==> src/rtl/axis_uart_rx_fifo.sv <==
// rtl/axis_uart_rx_fifo.sv - oversampling UART receiver with parity/framing flags feeding an AXI-Stream FIFO
// Received words are held in a first-word-fallthrough FIFO; {frame_err, parity_err} ride in m_axis_user.
module axis_uart_rx_fifo #(
  parameter int CLK_FREQ   = 50_000_000,
  parameter int BAUD       = 115200,
  parameter int OVERSAMPLE = 16,
  parameter int DATA_BITS  = 8,
  parameter int PARITY     = 1,
  parameter int STOP_BITS  = 1,
  parameter int FIFO_DEPTH = 16
) (
  input  logic                          clk,
  input  logic                          rst,
  input  logic                          rx,
  output logic [DATA_BITS-1:0]          m_axis_data,
  output logic [1:0]                    m_axis_user,
  output logic                          m_axis_valid,
  input  logic                          m_axis_ready,
  output logic [$clog2(FIFO_DEPTH):0]   fifo_count,
  output logic                          overrun,
  output logic                          rx_busy
);

  localparam int TICK_DIV = CLK_FREQ / (BAUD * OVERSAMPLE);
  localparam int TW  = (TICK_DIV > 1) ? $clog2(TICK_DIV) : 1;
  localparam int SCW = $clog2(OVERSAMPLE);
  localparam int AW  = $clog2(FIFO_DEPTH);
  localparam int CW  = AW + 1;
  localparam int WW  = DATA_BITS + 2;

  localparam logic [TW-1:0]  TICK_LAST = TW'(TICK_DIV - 1);
  localparam logic [SCW-1:0] SC_HALF   = SCW'(OVERSAMPLE / 2 - 1);
  localparam logic [SCW-1:0] SC_FULL   = SCW'(OVERSAMPLE - 1);
  localparam logic [3:0]     BC_DATA   = 4'(DATA_BITS - 1);
  localparam logic [3:0]     BC_STOP   = 4'(STOP_BITS - 1);
  localparam logic [CW-1:0]  CNT_FULL  = CW'(FIFO_DEPTH);

  localparam logic [2:0] S_IDLE  = 3'd0;
  localparam logic [2:0] S_START = 3'd1;
  localparam logic [2:0] S_DATA  = 3'd2;
  localparam logic [2:0] S_PAR   = 3'd3;
  localparam logic [2:0] S_STOP  = 3'd4;
  localparam logic [2:0] S_PUSH  = 3'd5;
  localparam logic [2:0] S_BREAK = 3'd6;

  logic                 sync1_q, sync1_d, rx_s_q, rx_s_d;
  logic [TW-1:0]        tcnt_q, tcnt_d;
  logic [2:0]           state_q, state_d;
  logic [SCW-1:0]       sc_q, sc_d;
  logic [3:0]           bc_q, bc_d;
  logic [DATA_BITS-1:0] shift_q, shift_d;
  logic                 perr_q, perr_d, ferr_q, ferr_d;
  logic                 tick, clr_tick, push;

  logic [WW-1:0]        mem_q [FIFO_DEPTH];
  logic [AW-1:0]        wr_ptr_q, wr_ptr_d, rd_ptr_q, rd_ptr_d;
  logic [CW-1:0]        count_q, count_d;
  logic                 overrun_q, overrun_d;
  logic                 pop, push_ok;

  assign sync1_d = rx;
  assign rx_s_d  = sync1_q;
  assign tick    = (tcnt_q == TICK_LAST);

  always_comb begin
    tcnt_d = tick ? '0 : tcnt_q + 1'b1;
    if (clr_tick) tcnt_d = '0;
  end

  always_comb begin
    state_d  = state_q;
    sc_d     = sc_q;
    bc_d     = bc_q;
    shift_d  = shift_q;
    perr_d   = perr_q;
    ferr_d   = ferr_q;
    push     = 1'b0;
    clr_tick = 1'b0;
    case (state_q)
      S_IDLE: begin
        if (!rx_s_q) begin
          state_d  = S_START;
          sc_d     = '0;
          clr_tick = 1'b1;
        end
      end
      S_START: begin
        if (tick) begin
          if (sc_q == SC_HALF) begin
            sc_d    = '0;
            bc_d    = '0;
            perr_d  = 1'b0;
            ferr_d  = 1'b0;
            state_d = rx_s_q ? S_IDLE : S_DATA;
          end else begin
            sc_d = sc_q + 1'b1;
          end
        end
      end
      S_DATA: begin
        if (tick) begin
          if (sc_q == SC_FULL) begin
            sc_d    = '0;
            shift_d = {rx_s_q, shift_q[DATA_BITS-1:1]};
            if (bc_q == BC_DATA) begin
              bc_d    = '0;
              state_d = (PARITY != 0) ? S_PAR : S_STOP;
            end else begin
              bc_d = bc_q + 1'b1;
            end
          end else begin
            sc_d = sc_q + 1'b1;
          end
        end
      end
      S_PAR: begin
        if (tick) begin
          if (sc_q == SC_FULL) begin
            sc_d    = '0;
            perr_d  = (PARITY == 1) ? (^shift_q ^ rx_s_q) : ~(^shift_q ^ rx_s_q);
            state_d = S_STOP;
          end else begin
            sc_d = sc_q + 1'b1;
          end
        end
      end
      S_STOP: begin
        if (tick) begin
          if (sc_q == SC_FULL) begin
            sc_d = '0;
            if (!rx_s_q) ferr_d = 1'b1;
            // Leave at the mid-stop sample so a back-to-back start edge is not missed
            if (bc_q == BC_STOP) state_d = S_PUSH;
            else bc_d = bc_q + 1'b1;
          end else begin
            sc_d = sc_q + 1'b1;
          end
        end
      end
      S_PUSH: begin
        push    = 1'b1;
        state_d = ferr_q ? S_BREAK : S_IDLE;
      end
      S_BREAK: begin
        if (rx_s_q) state_d = S_IDLE;
      end
      default: state_d = S_IDLE;
    endcase
  end

  assign m_axis_valid = (count_q != '0);
  assign pop          = m_axis_valid & m_axis_ready;
  assign push_ok      = push & ((count_q != CNT_FULL) | pop);

  always_comb begin
    wr_ptr_d  = push_ok ? wr_ptr_q + 1'b1 : wr_ptr_q;
    rd_ptr_d  = pop ? rd_ptr_q + 1'b1 : rd_ptr_q;
    overrun_d = push & ~push_ok;
    count_d   = count_q;
    if (push_ok && !pop) count_d = count_q + 1'b1;
    else if (!push_ok && pop) count_d = count_q - 1'b1;
  end

  always_ff @(posedge clk) begin
    if (rst) begin
      sync1_q   <= 1'b1;
      rx_s_q    <= 1'b1;
      tcnt_q    <= '0;
      state_q   <= S_IDLE;
      sc_q      <= '0;
      bc_q      <= '0;
      shift_q   <= '0;
      perr_q    <= 1'b0;
      ferr_q    <= 1'b0;
      wr_ptr_q  <= '0;
      rd_ptr_q  <= '0;
      count_q   <= '0;
      overrun_q <= 1'b0;
    end else begin
      sync1_q   <= sync1_d;
      rx_s_q    <= rx_s_d;
      tcnt_q    <= tcnt_d;
      state_q   <= state_d;
      sc_q      <= sc_d;
      bc_q      <= bc_d;
      shift_q   <= shift_d;
      perr_q    <= perr_d;
      ferr_q    <= ferr_d;
      wr_ptr_q  <= wr_ptr_d;
      rd_ptr_q  <= rd_ptr_d;
      count_q   <= count_d;
      overrun_q <= overrun_d;
    end
  end

  always_ff @(posedge clk) begin
    if (push_ok) mem_q[wr_ptr_q] <= {ferr_q, perr_q, shift_q};
  end

  // Storage is not reset, so gate the read port to keep outputs at 0 while empty
  assign m_axis_data = m_axis_valid ? mem_q[rd_ptr_q][DATA_BITS-1:0] : '0;
  assign m_axis_user = m_axis_valid ? mem_q[rd_ptr_q][WW-1:DATA_BITS] : 2'b00;
  assign fifo_count  = count_q;
  assign overrun     = overrun_q;
  assign rx_busy     = (state_q != S_IDLE);

endmodule

==> config.mk <==
export PLATFORM = asap7
export DESIGN_NAME = axis_uart_rx_fifo
export DESIGN_NICKNAME = d
export VERILOG_FILES = /design/src/rtl/axis_uart_rx_fifo.sv
export SDC_FILE = /design/constraint.sdc
export NUM_CORES = 1
export LEC_CHECK = 0
export BUFFER_PORTS_ARGS = -buffer_cell BUFx2_ASAP7_75t_R
export CORE_ASPECT_RATIO = 0.8
export CORE_MARGIN = 1.2
export CORE_UTILIZATION = 35
export CORNER = TC
export CTS_BUF_LIST = BUFx2_ASAP7_75t_R
export DETAILED_ROUTE_END_ITERATION = 7
export GPL_ROUTABILITY_DRIVEN = 1
export SYNTH_ARGS = -nofsm -noshare
export SYNTH_HDL_FRONTEND = slang
export SYNTH_SLANG_ARGS = --single-unit
==> constraint.sdc <==
# times in ps, capacitances in fF
create_clock -name clk -period 425 [get_ports clk]
set_clock_uncertainty 15 [all_clocks]
set_input_delay 106.25 -clock clk [delete_from_list [all_inputs] [get_ports clk]]
set_output_delay 106.25 -clock clk [all_outputs]
set_load 1 [all_outputs]
Word level (Yosys, flattened, before mapping)

Memories as Yosys holds them, arrays and structs flattened. A register that Yosys moved wholly into a read port is not among the register bits.
Cells that the tools add are included.
Widths: inputs -> output; s select.

Register bits: 42
Memory bits (writable): 160
Input bits: 4
Output and inout bits: 18
Logic and storage cells: 125
Memories: 1

Memories:

| name  | words | bits a word | read ports | clocked after Yosys merged registers in | write ports | RTL line | text |
|---|---|---|---|---|---|---|---|
| mem_q | 16    | 10          | 1          | 1                                       | 1           | 55       | `logic [WW-1:0] mem_q [FIFO_DEPTH];` |

$add $sub $neg: 7
Eq/ne operators: 26
Mux-type cells: 50
Bitwise gates (word level): 6
Reduce and logical (&&, ||, !) cells: 22

Operators by type and width:

| operator            | number |
|---|---|
| $mux 4              | 15 |
| $mux 3              | 13 |
| $ne 2x2->1 const B  | 14 |
| $pmux 4 s3          | 2 |
| $pmux 3 s7          | 1 |
| $add 4x1->4 const B | 4 |
| $mux 1              | 12 |
| $reduce_and 12->1   | 1 |
| $add 5x1->5 const B | 2 |
| $mux 5              | 2 |
| $eq 3x3->1 const B  | 3 |
| $reduce_bool 3->1   | 3 |
| $eq 4x3->1 const B  | 2 |
| $mux 8              | 1 |
| $reduce_and 8->1    | 1 |
| $reduce_xor 8->1    | 1 |
| $eq 3x2->1 const B  | 2 |
| $reduce_and 6->1    | 1 |
| $reduce_bool 2->1   | 3 |
| $reduce_or 3->1     | 2 |
| $eq 5x5->1 const B  | 1 |
| $ne 5x5->1 const B  | 1 |
| $reduce_and 5->1    | 1 |
| $reduce_bool 5->1   | 1 |
| other kinds (16)    | 22 |

Logic depth before layout (Yosys ltp)

Gate-level depths: netlist of the first run.

Depth in word-level cells: 8
Mapped depth: 11

Worst setup path before layout of the first run

OpenSTA, ideal clock, no wires.

Kind: input to register
From: input m_axis_ready
To: register count_q[3] (netlist: fifo_count[3])
Data arrival time: 353.3 ps
Path slack: 39.3 ps
Stages: 10
Buffers on the path: 1
Cell sequence: NOR2x1 > AO211x2 > AO21x1 > BUFx2 > FAx1 > FAx1 > NOR2x1 > AO21x1 > XNOR2x2 > AND2x2

Cells in the longest elaborated chain, start to end: 6

RTL lines:

| element                     | RTL line | text |
|---|---|---|
| start: declaration          | 18       | `input logic m_axis_ready,` |
| $and 1x1->1 (*)             | 152      | `assign pop = m_axis_valid & m_axis_ready;` |
| $or 1x1->1                  | 153      | `assign push_ok = push & ((count_q != CNT_FULL) \| pop);` |
| $and 1x1->1                 | 153      |  |
| $logic_not 1->1             | 161      | `else if (!push_ok && pop) count_d = count_q - 1'b1;` |
| $logic_and 1x1->1           | 161      |  |
| $reduce_bool 2->1 (no line) | -        |  |
| end signal: assignment      | 191      | `count_q <= count_d;` |
| end: declaration            | 57       | `logic [CW-1:0] count_q, count_d;` |

Mark *: on every way between the ends. The rest lies on a longest branch, timed or not.
A chain may end at the register's enable or synchronous reset.

==> flow_summary.toml, run 1 <==
[floorplanning]
start_util_pct = 35.9
coreArea_um2 = 417
die_h_um = 20.9
fp.dieW_um = 25.5
ioPinCount = 22
fp.dieArea_um2 = 534
rows = 67

[pwr]
vdd_drop_max_v = 0.00293
power_density_nw_per_um2 = 9810
p_leak_uw = 0.164

[route]
antenna_left = 0
vias = 10500
wl_per_cell_um = 2.43
finalWirelength_um = 3290
remaining_drc_errors = 0
drtIter0Drc = 292
via_per_inst = 7.71
firstDrtPassIters = 4

[place]
place_hpwl_um = 2090
gp_congestion = 0.546
port_buffers = 21
detailedPlace.worstSlack_ps = 9.93
dp_cells = 1284

[layout]
drive_above_1_share_pct = 31.6
final_cell_count_no_fill = 1357
fillers = 1993
nets = 1210
num_antenna_cells = 0
area_growth_pct = 6.35
post-route-util_pct = 38.2

[setup_path]
crit_slowest_cell = "DFFHQNx3"
slowest_delay_ps = 87
critPathKind = "flip-flop to primary output"
critPathBufInv = 3
r2r_slack_ps = 38
reg2regPathDepth = 10
cp.required_ps = 304
r2r_start = "fifo_count[2]"
path_max_fanout = 12
reg2reg_to = "fifo_count[3]"
start_kind = "flip-flop"
crit_family = "flip-flops"
crit_path_end_kind = "primary output"
arrival_ps = 377
path_cells = "BUFx6f, BUFx10, OA211x2, OR3x1, AND3x1, OA21x2, BUFx2"

[clock_network]
clk_pin_slew_ps = 26
max-clock-path-buffers = 3
cts_tree = "done"
htree_levels = 2
clk_latency_ps = 93
cts.sinks = 206
cts_root_buf = "BUFx2"
cts_made_buffers = 37

[run]
drv_cap = 0

[min_path]
min_to = "rx_s_d"
hold-path-cell-count = 2
hp-class = "primary input to flip-flop"
hp-start = "rx"

[yosys]
yosysMostFrequentCell = "DFFHQNx1"
syn_area_per_cell_um2 = 0.126
syn-cell-area_um2 = 150
async_flop_share_pct = 0
ys_top_cells_by_count = "DFFHQNx1 (206), NAND2x1 (169), AND3x1 (119), INVx1 (114), AOI21x1 (96)"
synth_seq_cells = 206
synth.yosys.seq_area_share_pct = 40.1
yosys.cell_types.count = 35
synth_area_leaders = "DFFHQNx1 (40%), NAND2x1 (9.9%), AOI21x1 (7.5%)"
synth_top_cell_by_area = "DFFHQNx1"
synth_top_area_share_pct = 40.1
synthFlopType = "DFFHQNx1"
netlist_instances = 1186
ys_warn_count = 1
synth_fp_nets = 1192

[global_route]
grt_pass1_vias = 8980
grt_overflow = 0
grt_pass1_wl_um = 4840
grt_max_degree = 49
grt_use_total_pct = 7.11

[run_status]
violations = "negative setup slack"
status = "finished, violations left"

[sta]
min_period_over_period_pct = 117
slew_violations = 0
slew_headroom_pct = 35.3
fin_ws_ps = -73.5
fmax_mhz = 2010
hold_viol_final = 0
setup_viol = 10
worst_slew_pin_slew_ps = 207
rsz0062_at_grt = "true"
fin_crit_ps = 498
## per-layer routing
| metal | wire, um | global-route usage, % |
|---|---|---|
| M7 | 0 | 0 |
| M6 | 0 | 0 |
| M5 | 60 | 1.31 |
| M4 | 279 | 1.68 |
| M3 | 1440 | 12.7 |
| M2 | 1510 | 19.0 |
## kinds of logic (layout without fill, tap and decap cells)
family / Yosys count / in the layout / synth area share [%]
DFF: 206 / 206 / 40.1
AOI/OAI and AO/OA: 312 / 312 / 23.6
and+or+nand+nor: 430 / 430 / 25.6
buffers and inverters: 219 / 256 / 8.65
adders and majority gates: 2 / 2 / 0.272
xor gates and xnor gates: 17 / 17 / 1.82
## worst max path at each step
stage,endpoint,cells after the start,from
global route,m_axis_data[4],8,flip-flop
finish,m_axis_data[1],7,flip-flop
floorplan,fifo_count[3],10,m_axis_ready
detailed placement,fifo_count[3],10,m_axis_ready
CTS,m_axis_data[1],6,flip-flop
global placement,fifo_count[3],10,m_axis_ready
## registers in the layout (all words and copies together) (netlist names), 3 cells and up, named ones only
| register | count |
|---|---|
| bc_q | 4 |
| fifo_count | 5 |
| mem_q | 160 |
| rd_ptr_q | 4 |
| sc_q | 4 |
| shift_q | 8 |
| state_q | 3 |
| tcnt_q | 5 |
| wr_ptr_q | 4 |
## layout make-up
| type | instances | area (um2) | area share (%) |
|---|---|---|---|
| multi-input combinational | 761 | 77.1 | 48.4 |
| inverter | 115 | 5.04 | 3.17 |
| clock buffer | 55 | 4.01 | 2.52 |
| sequential | 206 | 60.1 | 37.7 |
| tap | 134 | 3.91 | 2.45 |
| clock inverter | 3 | 0.175 | 0.110 |
| timing repair buffer | 83 | 9.03 | 5.66 |
## cell usage in the layout (no fill, tap or decap), types with 2 or more instances in the layout
master | synthesis | routed
OA21x2 | 87 | 87
XOR2x2 | 4 | 4
OR3x1 | 57 | 57
OR4x1 | 5 | 5
AO221x1 | 4 | 4
AOI211x1 | 7 | 7
BUFx2 | 93 | 75
XNOR2x2 | 13 | 13
AND4x1 | 9 | 9
INVx2 | 1 | 4
AOI21x1 | 96 | 96
AND2x2 | 32 | 32
NAND2x1 | 169 | 167
BUFx3 | 8 | 46
AO21x1 | 16 | 16
OAI21x1 | 3 | 3
BUFx10 | 0 | 2
INVx1 | 114 | 114
OR5x1 | 3 | 3
OA211x2 | 93 | 93
DFFHQNx1 | 206 | 205
FAx1 | 2 | 2
AND5x1 | 4 | 3
AO22x1 | 2 | 2
NOR2x1 | 21 | 21
BUFx12f | 0 | 4
BUFx6f | 3 | 5
NAND2x2 | 2 | 4
OR2x2 | 6 | 6
BUFx16f | 0 | 3
AND3x1 | 119 | 119
## worst reg2reg max path, stage delays in order, from the launching register on
cell and delay, ps:
DFFHQNx1 61, BUFx3 27, AND4x1 41, AO211x2 38, AO21x1 30, FAx1 34, FAx1 40, NOR2x1 20
AO21x1 25, XNOR2x2 28, AND2x2 19
## repair_timing
| action | CTS | global route |
|---|---|---|
| pin swaps | 0 | 17 |
| setup buffers | 2 | 6 |
| cloned | 0 | 7 |
| hold buffers | 0 | 0 |
| endpoints found under the setup margin | 11 | 12 |
| gates resized for setup | 3 | 26 |
## per-stage QoR
stage                     hold slack (ps)  area, um2  TNS, ps  power [uW]
final                                18.3        159     -717        1560
after global placement               30.9        152        0        1200
after floorplan                      30.7        150        0        1090
after CTS                            12.0        156     -688        1530
after detailed placement             31.5        152        0        1200
after global routing                 6.95        159     -877        1620
## power by group
part | leakage (uW) | internal, uW | switching [uW]
Sequential | 0.0444 | 606 | 18.4
Clock | 0.00391 | 129 | 207
Combinational | 0.115 | 332 | 272
Total | 0.164 | 1070 | 497
Power figures use the tool's default switching activity.
==> inputs of run 2 (changes only) <==
--- a/config.mk
+++ b/config.mk
@@ -10,7 +10,7 @@
 export CORE_MARGIN = 1.2
 export CORE_UTILIZATION = 35
 export CORNER = TC
-export CTS_BUF_LIST = BUFx2_ASAP7_75t_R
+export CTS_BUF_LIST = BUFx8_ASAP7_75t_R BUFx16f_ASAP7_75t_R
 export DETAILED_ROUTE_END_ITERATION = 7
 export GPL_ROUTABILITY_DRIVEN = 1
 export SYNTH_ARGS = -nofsm -noshare
==> flow_summary.toml, run 2 (same netlist as run 1, synthesis figures left out) <==
[route]
antenna_left = 0
finalWirelength_um = 3200
wl_per_cell_um = 2.44
firstDrtPassIters = 4
drtIter0Drc = 229
wl_m2_um = 1500
top_layer = "M5"
via_per_inst = 7.73
wl_m4_um = 237
vias = 10100
remaining_drc_errors = 0
wl_m3_um = 1420

[sta]
fin_crit_ps = 484
min_period_over_period_pct = 114
hold_viol_final = 0
slew_violations = 0
rsz0062_at_grt = "true"
hold_ws_ps = 27.0
slew_headroom_pct = 36.5
worst_slew_pin_slew_ps = 203
fmax_mhz = 2070
fin_ws_ps = -58.9
setup_viol = 10

[clock_network]
cts.sinks = 206
cts_made_buffers = 13
hold_buffers = 0
clk_latency_ps = 81
clk_pin_slew_ps = 18
cts_root_buf = "BUFx8"
max-clock-path-buffers = 3
cts_tree = "done"
htree_levels = 1

[setup_path]
critPathKind = "flip-flop to primary output"
crit_slowest_cell = "DFFHQNx3"
reg2reg_to = "fifo_count[3]"
reg2regPathDepth = 9
r2r_slack_ps = 45
path_cells = "BUFx12f, BUFx16f, NAND2x1, OA211x2, OR3x1, AND3x1, OA21x2, BUFx2"
slowest_delay_ps = 71
critPathBufInv = 3
cp.required_ps = 304
crit_path_end_kind = "primary output"
r2r_start = "fifo_count[2]"
arrival_ps = 363
start_kind = "flip-flop"
crit_family = "buffers and inverters"
path_max_fanout = 23

[layout]
final_cell_count_no_fill = 1313
design_area_um2 = 159
area_growth_pct = 6.19
largest_register_ffs = 160
seq_area_um2 = 60.1
final_common_cell = "DFFHQNx1"
fillers = 1961
top_regs = "mem_q x160, shift_q x8"
multi_input_area_um2 = 76.8
drive_above_1_share_pct = 28.7
num_antenna_cells = 0
regMostFlops = "mem_q"
post-route-util_pct = 38.2
nets = 1178
layout_common_cells = "DFFHQNx1 (205), NAND2x1 (169), AND3x1 (119)"

[floorplanning]
start_util_pct = 35.9
fp.dieW_um = 25.5
fp.dieArea_um2 = 534
coreArea_um2 = 417
die_h_um = 20.9
rows = 67
ioPinCount = 22

[pwr]
power_switching_uw = 498
clkPwrFrac_pct = 26.4
power_density_nw_per_um2 = 10400
vdd_drop_max_v = 0.00319
combPwrFrac_pct = 35.6
power.internal_uw = 1160
power_frac_seq_pct = 38.0
p_leak_uw = 0.165
swShare_pct = 30.1

[place]
port_buffers = 21
place_hpwl_um = 2090
gp_congestion = 0.546
dp_cells = 1284
placed_area_um2 = 152

[global_route]
grt_pass1_wl_um = 4880
grt_pass1_vias = 8828
grt_overflow = 0
grt_max_degree = 32
grt_use_total_pct = 7.13

[run_status]
violations = "negative setup slack"
status = "finished, violations left"

[min_path]
hp-class = "flip-flop to flip-flop"
hp-start = "rx_s_d"
hold-path-cell-count = 1
min_to = "rx_s_q"

[run]
drv_cap = 0
[run 2: cell count changes in the layout (fill, tap and decap cells not counted), moves of 2 or more]
cell / delta
BUFx10: -2
NAND2x2: -2
BUFx12f: +2
BUFx2: -58
BUFx16f: +10
NAND2x1: +2
BUFx3: -2
BUFx8: +4
[run 2: cell type report]
type	instances	share of cell area (%)
inverter	115	3.17
clock inverter	6	0.458
sequential	206	37.8
tap	134	2.46
timing repair buffer	75	5.10
clock buffer	16	2.77
multi-input combinational	761	48.3
[run 2: worst reg2reg max path, delay by kind of cell (launching register included)]
kind                     cells  stage delay, ps
flip-flops                   1              72
AO/OA/AOI/OAI                3              94
AND/OR/NAND/NOR              3              86
adder cells (fa/ha/maj)      2              75
XOR/XNOR                     1              28
[run 2: through the flow]
step           power (uW)  setup slack, ps  TNS [ps]
2_1_floorplan        1090             39.3         0
3_3_place_gp         1200             14.8         0
3_5_place_dp         1200             9.93         0
4_1_cts              1660            -48.9      -471
5_1_grt              1700            -60.6      -574
6_report             1660            -58.9      -538
[run 2: timing repair]
item / 4_1_cts / 5_1_grt
gates resized for setup: 23 / 6
pin swaps: 0 / 4
gates cloned: 5 / 1
setup buffers: 1 / 0
setup endpoints to repair: 10 / 10
[run 2: power groups by stage]
stage / clock network, uW / registers (uW) / logic, uW
after CTS: 442 / 631 / 585
after detailed placement: 0 / 650 / 554
after global routing: 457 / 629 / 616
after global placement: 0 / 650 / 552
final: 437 / 629 / 589
after floorplan: 0 / 647 / 448
[run 2: metal layers]
layer  up-vias  track usage, %
M3         432            13.3
M4          37            1.11
M2        5706            19.5
M7           -               0
M1        3970               -
M6           0               0
M5           0           0.776
[run 2: how the worst max path moves through the flow]
stage,endpoint,slack [ps],cells past startpoint
after floorplan,fifo_count[3],39,10
after global placement,fifo_count[3],15,10
after detailed placement,fifo_count[3],10,10
after CTS,m_axis_data[4],-49,8
after global routing,m_axis_data[4],-61,8
final,m_axis_data[4],-59,8
==> inputs of run 3 (changes only) <==
--- a/config.mk
+++ b/config.mk
@@ -5,10 +5,10 @@
 export SDC_FILE = /design/constraint.sdc
 export NUM_CORES = 1
 export LEC_CHECK = 0
-export BUFFER_PORTS_ARGS = -buffer_cell BUFx2_ASAP7_75t_R
+export BUFFER_PORTS_ARGS = -buffer_cell BUFx4_ASAP7_75t_R
 export CORE_ASPECT_RATIO = 0.8
 export CORE_MARGIN = 1.2
-export CORE_UTILIZATION = 35
+export CORE_UTILIZATION = 40
 export CORNER = TC
 export CTS_BUF_LIST = BUFx8_ASAP7_75t_R BUFx16f_ASAP7_75t_R
 export DETAILED_ROUTE_END_ITERATION = 7
==> flow_summary.toml, run 3 (same netlist as run 1, synthesis figures left out) <==
[sta]
slew_headroom_pct = 39.9
slew_violations = 0
fin_crit_ps = 485
fmax_mhz = 2060
hold_viol_final = 0
min_period_over_period_pct = 114
setup_viol = 10
hold_ws_ps = 30.7
worst_slew_pin_slew_ps = 192
rsz0062_at_grt = "true"
fin_ws_ps = -60.0

[route]
vias = 10400
wl_m3_um = 1500
wl_m2_um = 1490
wl_per_cell_um = 2.54
wl_m4_um = 295
remaining_drc_errors = 0
firstDrtPassIters = 4
antenna_left = 0
finalWirelength_um = 3330
via_per_inst = 7.94
drtIter0Drc = 343

[clock_network]
cts_made_buffers = 13
cts_root_buf = "BUFx8"
cts_tree = "done"
htree_levels = 1
clk_pin_slew_ps = 16
clk_latency_ps = 80
max-clock-path-buffers = 3
cts.sinks = 206

[setup_path]
cp.required_ps = 304
path_max_fanout = 13
critPathKind = "flip-flop to primary output"
path_cells = "BUFx12f, BUFx8, OA211x2, OR3x1, AND3x1, OA21x2, BUFx4"
critPathBufInv = 3
crit_slowest_cell = "DFFHQNx3"
reg2regPathDepth = 10
path_depth = 7
crit_family = "buffers and inverters"
start_kind = "flip-flop"
slowest_delay_ps = 82
r2r_slack_ps = 47
crit_path_end_kind = "primary output"
arrival_ps = 364

[floorplanning]
start_util_pct = 40.9
coreArea_um2 = 366
fp.dieW_um = 24.0
fp.dieArea_um2 = 474
die_h_um = 19.7
rows = 63
ioPinCount = 22

[place]
port_buffers = 21
gp_congestion = 0.554
place_hpwl_um = 2040

[global_route]
grt_use_total_pct = 8.09
grt_pass1_vias = 8905
grt_overflow = 0
grt_pass1_wl_um = 4940
grt_max_degree = 41

[pwr]
power_density_nw_per_um2 = 10500
p_leak_uw = 0.170
vdd_drop_max_v = 0.00759

[layout]
regMostFlops = "mem_q"
largest_register_ffs = 160
final_common_cell = "DFFHQNx1"
top_regs = "mem_q x160, shift_q x8"
layout_common_cells = "DFFHQNx1 (205), NAND2x1 (164), AND3x1 (119)"
fillers = 1784
post-route-util_pct = 43.9
nets = 1183
drive_above_1_share_pct = 29.3
area_growth_pct = 7.39
num_antenna_cells = 0

[run_status]
status = "finished, violations left"
violations = "negative setup slack"

[min_path]
hp-class = "flip-flop to flip-flop"
hold-path-cell-count = 1

[run]
drv_cap = 0
run 3: area by class of cell:
| cell class | count | area, um2 | share of cell area, % |
|---|---|---|---|
| multi-input combinational | 761 | 77.1 | 47.9 |
| sequential | 206 | 60.1 | 37.3 |
| timing repair buffer | 80 | 10.1 | 6.26 |
| inverter | 115 | 5.04 | 3.13 |
| clock buffer | 17 | 4.43 | 2.75 |
| tap | 126 | 3.67 | 2.28 |
| clock inverter | 4 | 0.496 | 0.308 |
run 3: path summary, 6_finish.rpt:
| path | from | to |
|---|---|---|
| hold / removal | rx_s_d | rx_s_q |
| setup reg to reg | fifo_count[3] | fifo_count[3] |
| setup / recovery | flip-flop | m_axis_data[4] |
| hold reg to reg | rx_s_d | rx_s_q |
run 3: repair_timing:
item | 4_1_cts | 5_1_grt
gates cloned | 6 | 4
gates resized for setup | 26 | 23
pin swaps | 5 | 6
hold buffers | 0 | 0
endpoints found under the hold margin | 0 | 0
setup endpoints to repair | 10 | 11
setup buffers | 2 | 2
run 3: power breakdown:
| group | internal, uW | switching, uW |
|---|---|---|
| registers | 611 | 16.8 |
| logic | 368 | 273 |
| clock network | 221 | 205 |
run 3: routing by layer:
metal,GRT usage [%],share of wire (%),vias up
M6,0,0,0
M4,1.64,8.9,25
M2,21.8,45,5840
M3,15.1,45,543
M1,-,-,3979
M7,0,0,-
M5,0.814,1.2,0
run 3: per-stage QoR:
stage	setup TNS [ps]	cell area, um2	total power, uW	worst slack [ps]	instances
after CTS	-529	159	1670	-54.7	1303
after global routing	-625	161	1740	-66.4	1309
after floorplan	0	150	1090	39.3	1186
after detailed placement	0	152	1230	11.5	1274
final	-550	161	1700	-60.0	1309
after global placement	0	152	1230	10.8	1274
